[src/rtl/calc_display_driver_if.sv]
`default_nettype none
// ============================================================================
// Module   : calc_display_driver_if
// Brief    : Display bundle between the calculator core and the 7-segment
//            driver: value/flags/status in, segment/anode pin drive out.
// Revision : 1.0 - initial release
// ============================================================================
interface calc_display_driver_if;
   logic [15:0] ToDisplay;
   logic [3:0]  Flags;
   logic [2:0]  Status;
   logic [6:0]  Segments;
   logic        DP;
   logic [7:0]  Anodes;

   // Calculator side: produces the values, observes the pin drive.
   modport master (
      output ToDisplay, Flags, Status,
      input  Segments, DP, Anodes
   );

   // Display driver side.
   modport slave (
      input  ToDisplay, Flags, Status,
      output Segments, DP, Anodes
   );
endinterface
`default_nettype wire

[src/rtl/calc_display_driver.sv]
`default_nettype none
// ============================================================================
// Module   : calc_display_driver
// Brief    : Time-multiplexes a 16-bit hex value, 4 flag bits (on decimal
//            points) and a 3-bit status digit onto an 8-digit common-anode,
//            active-low 7-segment display. Inputs are latched once per
//            refresh frame so a frame never mixes old and new digits.
// Options  : CALC_DISPLAY_LZ_BLANK_EN - blank leading zeros on digits 3..1.
// Revision : 1.0 - initial release
// ============================================================================
module calc_display_driver #(
   parameter int REFRESH_DIV = 100000,   // clock cycles per digit slot, >= 2
   parameter int N_DIGITS    = 8         // anodes scanned; only 8 supported
) (
   input wire clk,
   input wire reset,
   calc_display_driver_if.slave disp
);

   localparam int                    c_PRE_W      = (REFRESH_DIV > 1) ? $clog2(REFRESH_DIV) : 1;
   localparam logic [c_PRE_W-1:0]    c_PRE_MAX    = c_PRE_W'(REFRESH_DIV - 1);
   localparam logic [2:0]            c_LAST_DIGIT = 3'(N_DIGITS - 1);
   localparam logic [6:0]            c_SEG_BLANK  = 7'h7F;

   // Active-low {g,f,e,d,c,b,a} pattern for a hex nibble.
   function automatic logic [6:0] hex_to_seg(input logic [3:0] nib);
      logic [6:0] seg;
      case (nib)
         4'h0:    seg = 7'h40;
         4'h1:    seg = 7'h79;
         4'h2:    seg = 7'h24;
         4'h3:    seg = 7'h30;
         4'h4:    seg = 7'h19;
         4'h5:    seg = 7'h12;
         4'h6:    seg = 7'h02;
         4'h7:    seg = 7'h78;
         4'h8:    seg = 7'h00;
         4'h9:    seg = 7'h10;
         4'hA:    seg = 7'h08;
         4'hB:    seg = 7'h03;
         4'hC:    seg = 7'h46;
         4'hD:    seg = 7'h21;
         4'hE:    seg = 7'h06;
         default: seg = 7'h0E;
      endcase
      return seg;
   endfunction

   logic [c_PRE_W-1:0]  r_prescaler;
   logic [2:0]          r_digit_idx;
   logic [15:0]         r_value;
   logic [3:0]          r_flags;
   logic [2:0]          r_status;

   logic [N_DIGITS-1:0] r_anodes;
   logic [6:0]          r_segments;
   logic                r_dp;

   logic                w_tick;
   logic                w_frame_end;
   logic [3:0]          w_nibble;
   logic                w_show_digit;
   logic                w_lz_blank;
   logic                w_dp_n;
   logic [6:0]          w_segments;
   logic [N_DIGITS-1:0] w_anodes;

   assign w_tick      = (r_prescaler == c_PRE_MAX);
   assign w_frame_end = w_tick && (r_digit_idx == c_LAST_DIGIT);

   // Slot timing, digit scan and once-per-frame input snapshot.
   always_ff @(posedge clk) begin
      if (reset) begin
         r_prescaler <= '0;
         r_digit_idx <= 3'd0;
         r_value     <= 16'h0000;
         r_flags     <= 4'h0;
         r_status    <= 3'd0;
      end else begin
         if (w_tick) begin
            r_prescaler <= '0;
            r_digit_idx <= r_digit_idx + 3'd1;
         end else begin
            r_prescaler <= r_prescaler + c_PRE_W'(1);
         end
         // Sample the live inputs on the last slot of the frame so the
         // next frame is drawn entirely from one consistent set.
         if (w_frame_end) begin
            r_value  <= disp.ToDisplay;
            r_flags  <= disp.Flags;
            r_status <= disp.Status;
         end
      end
   end

   // Select nibble, visibility and decimal point for the digit being scanned.
   always_comb begin
      w_nibble     = 4'h0;
      w_show_digit = 1'b0;
      w_dp_n       = 1'b1;
      case (r_digit_idx)
         3'd0: begin
            w_nibble     = r_value[3:0];
            w_show_digit = 1'b1;
            w_dp_n       = ~r_flags[0];
         end
         3'd1: begin
            w_nibble     = r_value[7:4];
            w_show_digit = 1'b1;
            w_dp_n       = ~r_flags[1];
         end
         3'd2: begin
            w_nibble     = r_value[11:8];
            w_show_digit = 1'b1;
            w_dp_n       = ~r_flags[2];
         end
         3'd3: begin
            w_nibble     = r_value[15:12];
            w_show_digit = 1'b1;
            w_dp_n       = ~r_flags[3];
         end
         3'd4: begin
            w_nibble     = {1'b0, r_status};
            w_show_digit = 1'b1;
         end
         default: begin
            w_nibble     = 4'h0;
            w_show_digit = 1'b0;
         end
      endcase
   end

`ifdef CALC_DISPLAY_LZ_BLANK_EN
   // A value digit is a leading zero when it and every higher nibble are 0;
   // digit 0 always shows so a zero value still reads "0".
   always_comb begin
      w_lz_blank = 1'b0;
      case (r_digit_idx)
         3'd1:    w_lz_blank = (r_value[15:4]  == 12'h000);
         3'd2:    w_lz_blank = (r_value[15:8]  == 8'h00);
         3'd3:    w_lz_blank = (r_value[15:12] == 4'h0);
         default: w_lz_blank = 1'b0;
      endcase
   end
`else
   assign w_lz_blank = 1'b0;
`endif

   assign w_segments = (w_show_digit && !w_lz_blank) ? hex_to_seg(w_nibble) : c_SEG_BLANK;
   assign w_anodes   = ~(N_DIGITS'(1) << r_digit_idx);

   // Registered pin drive: reflects the digit selected on the previous cycle.
   always_ff @(posedge clk) begin
      if (reset) begin
         r_anodes   <= '1;
         r_segments <= c_SEG_BLANK;
         r_dp       <= 1'b1;
      end else begin
         r_anodes   <= w_anodes;
         r_segments <= w_segments;
         r_dp       <= w_dp_n;
      end
   end

   assign disp.Anodes   = r_anodes;
   assign disp.Segments = r_segments;
   assign disp.DP       = r_dp;

endmodule
`default_nettype wire

[src/flat_wrapper.sv]
// flat-port wrapper written by rule: the top's interface ports become plain ports
module calc_display_driver_flat 
#(
   parameter int REFRESH_DIV = 100000,                                       
   parameter int N_DIGITS    = 8                                            
)
  (clk, reset, disp_ToDisplay, disp_Flags, disp_Status, disp_Segments, disp_DP, disp_Anodes);
  calc_display_driver_if disp_i ();
  input wire clk;
  input wire reset;
  input wire logic [$bits(disp_i.ToDisplay)-1:0] disp_ToDisplay;
  input wire logic [$bits(disp_i.Flags)-1:0] disp_Flags;
  input wire logic [$bits(disp_i.Status)-1:0] disp_Status;
  output wire logic [$bits(disp_i.Segments)-1:0] disp_Segments;
  output wire logic [$bits(disp_i.DP)-1:0] disp_DP;
  output wire logic [$bits(disp_i.Anodes)-1:0] disp_Anodes;
  assign disp_i.ToDisplay = disp_ToDisplay;
  assign disp_i.Flags = disp_Flags;
  assign disp_i.Status = disp_Status;
  assign disp_Segments = disp_i.Segments;
  assign disp_DP = disp_i.DP;
  assign disp_Anodes = disp_i.Anodes;
  calc_display_driver #(.REFRESH_DIV(REFRESH_DIV), .N_DIGITS(N_DIGITS)) u_core (.clk(clk), .reset(reset), .disp(disp_i));
endmodule
[config.mk]
export PLATFORM = ihp-sg13g2
export DESIGN_NAME = calc_display_driver_flat
export DESIGN_NICKNAME = d
export VERILOG_FILES = /design/src/rtl/calc_display_driver_if.sv /design/src/rtl/calc_display_driver.sv /design/src/flat_wrapper.sv
export SDC_FILE = /design/constraint.sdc
export NUM_CORES = 1
export LEC_CHECK = 0
export ABC_AREA = 1
export BUFFER_PORTS_ARGS = -buffer_cell sg13g2_buf_4
export CAP_MARGIN = 15
export CORE_AREA = 18 18 142 157
export DETAILED_ROUTE_END_ITERATION = 8
export DIE_AREA = 0 0 160 175
export MAX_ROUTING_LAYER = Metal4
export PLACE_DENSITY = 0.56
export SYNTH_ARGS = -nofsm -noshare
export SYNTH_HDL_FRONTEND = slang
export SYNTH_SLANG_ARGS = --single-unit
[constraint.sdc]
create_clock -name clk -period 1.4 [get_ports clk]
set_input_delay 0.21 -clock clk [delete_from_list [all_inputs] [get_ports clk]]
set_output_delay 0.21 -clock clk [all_outputs]
set_load 0.01 [all_outputs]
==> flow_summary.yaml, run 1 <==
grt:
  grt_pass1_vias: 2435
  track_usage_pct: 6.41
  grt_pass1_wl_um: 14400
  grt_overflow: 0
  grt_max_degree: 17
  antenna_found_initial: 0
die:
  fp-row-count: 36
  die_h_um: 175
  taps: 0
  initial_core_util_pct: 29.5
  die_x_um: 160
  core_area_sq_um: 16800
  dieArea_sq_um: 28000
  io_pins: 41
synth:
  synth-seq-cells: 59
  synthFlopType: "dfrbpq_1"
  synth.avg_cell_area_sq_um: 15.6
  ys_seq_area_share_pct: 58.4
  ys_warn_count: 1
  netlist-cell-type-count: 24
  syn_area_sq_um: 4950
  synthCells: 318
detailed_routing:
  wl_per_cell_um: 19.5
  drt_pre_antenna_iters: 4
  drt_wl_total_um: 9070
  highest_layer: "Metal4"
  wl_metal4_um: 199
  antenna_left: 0
  first_iter_violations: 86
  post-route-drc-count: 0
  route.metal3.wl_um: 4080
  vias_per_cell: 5.02
  detail_route.wirelength.metal2_um: 4790
  vias: 2334
sta:
  hold_viol_final: 0
  slew_headroom_pct: 88.1
  max_freq_mhz: 763
  skew_ns: 0.00362
  drv_slew: 0
  rsz0062_at_grt: "yes"
  drv_fanout: 1
  setup_viol: 0
  tightest_slew_ns: 0.299
  period_share_pct: 93.6
  post-route-min-period_ns: 1.31
run_status:
  violations: "fanout limit"
  status: "finished with violations"
critical_path:
  setup.worst_path.end_class: "flip-flop"
  crit_top_cell: "nor3_2"
  crit_type: "reg -> reg"
  worst-r2r-cell-count: 9
  crit_cells: 9
  cp.arrival_ns: 1.52
  cp_cell_sequence: "nand2_2, nor3_2, nand4_1, nor3_2, nand4_1, nor3_2, nand2_2, nand2b_2, nor2b_2"
  crit_buf_inv: 0
  slowest_delay_ns: 0.19
  critPathTopFamily: "simple AND/OR/NAND/NOR gates"
  path_max_fanout: 4
  slowest_stage: "dfrbpq_2"
  crit_path_start_kind: "flip-flop"
  required_ns: 1.61
power_and_ir_drop:
  ir_drop_mv: 15.0
  power_leakage_nw: 658
  total_power_mw: 3.72
  p_per_area_nw_per_um2: 559
clocking:
  path_clk_slew_ns: 0.03
  clockBufferDepth: 2
  cts_hold_buf: 0
  cts_max_level: 4
  numClockSinks: 59
  clock_latency_ns: 0.33
  cts_tree: "built"
  numCtsBuffers: 17
  cts-root-buf: "buf_4"
cells_and_area:
  syn2layout_area_growth_pct: 34.2
  fin_util_pct: 39.6
  nets: 487
  diodes: 0
  final_cells: 465
  layout-drive-gt1-share_pct: 18.9
flow_run:
  cap_violations: 0
hold_path:
  hp-class: "in -> reg"
  holdPathStages: 2
placed_design:
  gp_congestion: 0.600
  dp_cells: 434
  numPortBuffers: 40
  hpwl_um: 6870
[layer usage]
metal	global-route usage [%]	up-vias
Metal4	0	0
Metal2	11.4	986
Metal1	-	1304
Metal3	7.50	44
Metal5	-	-
[flip-flops by register name (all words and copies together), names as in the netlist]
name	cells
u_core.r_flags	4
u_core.r_prescaler	17
u_core.r_digit_idx	3
u_core.disp.DP	1
u_core.disp.Anodes	8
u_core.r_status	3
u_core.r_value	16
u_core.disp.Segments	7
[per-stage QoR]
step           hold slack [ns]  setup slack [ns]  cell area (sq um)  setup TNS, ns
4_1_cts                 0.0364            0.0322               6520              0
6_report                0.0479            0.0899               6650              0
2_1_floorplan            0.259            0.0503               5370              0
3_5_place_dp             0.278            0.0371               6100              0
5_1_grt                 0.0237           -0.0561               6650         -0.137
3_3_place_gp             0.269            0.0425               6100              0
[synth_stat cells (3+ instances only)]
library cell,number,area (sq um)
nand4_1,4,43.5
dfrbpq_1,59,2890
nand3_1,14,127
nand2b_1,4,36.3
nor2b_1,4,36.3
nor3_2,3,49.0
a21oi_1,33,299
buf_1,8,58.1
nand2_1,89,646
nor2_1,29,210
inv_1,32,174
nor3_1,12,109
o21ai_1,12,109
[cell type report]
cell class,count,area (sq um)
clock buffer,17,392
clock inverter,5,27.2
inverter,32,183
multi-input combinational,216,1830
timing repair buffer,77,885
tie,59,428
sequential,59,2900
fill,1105,10100
[kinds of logic (layout without fill, tap and decap cells)]
logic type | Yosys count | after routing | synth area share (%)
simple gates | 168 | 168 | 27.5
flops | 59 | 59 | 58.4
compound gates | 48 | 48 | 8.97
buf+inv | 42 | 131 | 5.06
other cells | 1 | 59 | 0.147
[what timing repair did]
action,in CTS,in global routing
gates resized for setup,0,20
endpoints found under the setup margin,0,30
setup buffers,0,9
[cell usage in the layout, fill, tap and decap left out, drive strengths merged, types with 2 or more instances in the layout]
master / netlist / layout
a22oi: 2 / 2
nand4: 4 / 4
inv: 32 / 37
buf: 10 / 94
and2: 2 / 2
dfrbpq: 59 / 59
o21ai: 12 / 12
nor2: 29 / 29
nand2: 91 / 91
tiehi: 1 / 59
nor2b: 5 / 5
nand3: 14 / 14
nor3: 15 / 15
a21oi: 33 / 33
nand2b: 5 / 5
[path summary, 6_finish.rpt]
path	from	end	slack (ns)
min	reset	u_core.r_value[10]	0.05
max	u_core.r_prescaler[0]	u_core.r_prescaler[16]	0.09
max reg2reg	u_core.r_prescaler[0]	u_core.r_prescaler[16]	0.09
min reg2reg	u_core.r_value[9]	u_core.r_value[9]	0.30
[worst reg2reg max path, stage delays in order, from the launching register on]
cell and delay [ns]:
dfrbpq_2 0.19, nand2_2 0.07, nor3_2 0.11, nand4_1 0.15
nor3_2 0.12, nand4_1 0.16, nor3_2 0.18, nand2_2 0.09
nand2b_2 0.04, nor2b_2 0.09
[where the power goes]
part / switching [mW] / total, mW / internal (mW)
logic: 0.0518 / 0.103 / 0.0514
registers: 0.00457 / 2.26 / 2.25
clock network: 0.485 / 1.35 / 0.869
No activity file was read; power rests on OpenSTA's default activity.
==> inputs of run 2 (changes only) <==
- PLACE_DENSITY: 0.56 -> unset
==> flow_summary.yaml, run 2 (synthesis results as in run 1) <==
run_status:
  status: "finished with violations"
  violations: "fanout limit"
hold_path:
  holdPathStages: 2
  min_from: "reset"
  hp-class: "in -> reg"
  hold_end: "u_core.r_digit_idx[0]"
critical_path:
  crit_path_start_kind: "flip-flop"
  ff2ff_setup_slack_ns: 0.04
  setup.worst_path.end_class: "flip-flop"
  worstReg2RegStart: "u_core.r_prescaler[0]"
  worst-r2r-cell-count: 9
  cp.arrival_ns: 1.57
  path_max_fanout: 4
  r2r-end: "u_core.r_prescaler[16]"
  crit_type: "reg -> reg"
  required_ns: 1.61
cells_and_area:
  fin_util_pct: 40.0
  layout-drive-gt1-share_pct: 20.2
  diodes: 0
  nets: 493
  final_area_sq_um: 6710
  final_cell_mix: "88 x nand2_1, 59 x tiehi, 55 x dfrbpq_1"
  top_register: "u_core.r_prescaler"
  syn2layout_area_growth_pct: 35.5
  largest_reg_flops: 17
  layout_commonest_cell: "nand2_1"
die:
  dieArea_sq_um: 28000
  die_h_um: 175
  fp-row-count: 36
  taps: 0
  core_area_sq_um: 16800
  io_pins: 41
  initial_core_util_pct: 29.5
  die_x_um: 160
clocking:
  clock_latency_ns: 0.33
  clockBufferDepth: 2
  numCtsBuffers: 17
  path_clk_slew_ns: 0.03
  cts_max_level: 4
  cts-root-buf: "buf_4"
  cts_hold_buf: 0
  numClockSinks: 59
  cts_tree: "built"
sta:
  hold_viol_final: 0
  max_freq_mhz: 736
  skew_ns: 0.00302
  drv_slew: 0
  period_share_pct: 97.0
  rsz0062_at_grt: "yes"
  drv_fanout: 1
  post-route-min-period_ns: 1.36
  slew_headroom_pct: 87.8
  setup_viol: 0
  tightest_slew_ns: 0.305
detailed_routing:
  detail_route.wirelength.metal2_um: 4840
  antenna_left: 0
  wl_per_cell_um: 19.1
  drt_wl_total_um: 9000
  first_iter_violations: 83
  drt_pre_antenna_iters: 4
  post-route-drc-count: 0
  route.metal3.wl_um: 4080
  vias: 2360
  wl_metal4_um: 83
  vias_per_cell: 5.01
power_and_ir_drop:
  ir_drop_mv: 11.4
  power_leakage_nw: 661
  p_per_area_nw_per_um2: 553
  total_power_mw: 3.71
placed_design:
  numPortBuffers: 40
  dpl_cell_area_sq_um: 6090
  hpwl_um: 7020
  gp_congestion: 0.607
grt:
  track_usage_pct: 6.34
  grt_overflow: 0
  antenna_found_initial: 0
  grt_pass1_vias: 2442
  grt_pass1_wl_um: 14300
  grt_max_degree: 17
flow_run:
  cap_violations: 0
run 2: changes by cell type in the layout (fill, tap and decap cells not counted):
cell	previous run	this run
nor3_2	3	5
inv_1	32	30
buf_4	43	44
dfrbpq_1	53	55
buf_2	3	6
buf_8	17	16
nor2_1	23	21
inv_2	5	6
nor2_2	6	8
dfrbpq_2	6	4
nor3_1	12	10
buf_1	31	34
inv_4	0	1
run 2: worst max path at each step:
stage / start / endpoint / depth (start not counted)
after floorplan: u_core.r_prescaler[0] / u_core.r_prescaler[16] / 9
after global placement: u_core.r_digit_idx[1] / u_core.disp.Segments[0] / 10
after detailed placement: u_core.r_digit_idx[2] / u_core.disp.Segments[0] / 9
after CTS: u_core.r_digit_idx[1] / u_core.disp.Segments[0] / 9
after global routing: u_core.r_prescaler[0] / u_core.r_prescaler[16] / 9
final: u_core.r_prescaler[0] / u_core.r_prescaler[16] / 9
run 2: timing repair:
item                       4_1_cts  5_1_grt
setup endpoints to repair        4       39
setup buffers                    2       12
pin swaps                        2        5
gates resized for setup          0       29
run 2: per-stage QoR:
| stage | std cells | setup TNS, ns | hold WS [ns] | setup WS [ns] |
|---|---|---|---|---|
| 2_1_floorplan | 376 | 0 | 0.259 | 0.0503 |
| 3_5_place_dp | 435 | -0.0661 | 0.294 | -0.0523 |
| 4_1_cts | 459 | 0 | 0.0352 | 0.00968 |
| 5_1_grt | 471 | -0.278 | 0.0144 | -0.0933 |
| 6_report | 471 | 0 | 0.0405 | 0.0418 |
| 3_3_place_gp | 435 | -0.00188 | 0.271 | -0.00188 |
run 2: cell type report:
| cell class | instances | area [sq um] |
|---|---|---|
| Multi-Input combinational cell | 216 | 1850 |
| Inverter | 32 | 191 |
| Sequential cell | 59 | 2900 |
| Timing Repair Buffer | 83 | 925 |
| Tie cell | 59 | 428 |
| Clock buffer | 17 | 392 |
| Fill cell | 1060 | 10100 |
| Clock inverter | 5 | 27.2 |
run 2: power breakdown:
part	internal, mW	switching (mW)	total (mW)
clock	0.869	0.483	1.35
combinational	0.0503	0.0522	0.103
sequential	2.25	0.00437	2.26
run 2: critical path: stages, from the launching register on:
cell      delay (ns)
dfrbpq_2        0.19
nand2_2         0.07
nor3_2          0.12
nand4_1         0.17
nor3_2          0.12
nand4_1         0.16
nor3_2          0.19
nand2_2         0.09
nand2b_2        0.04
nor2b_2         0.09
run 2: metal layers:
metal,track usage (%),vias to the layer above,part of all wire [%]
Metal4,0,0,0.92
Metal5,-,-,0
Metal2,11.0,1020,54
Metal1,-,1319,-
Metal3,7.66,21,45
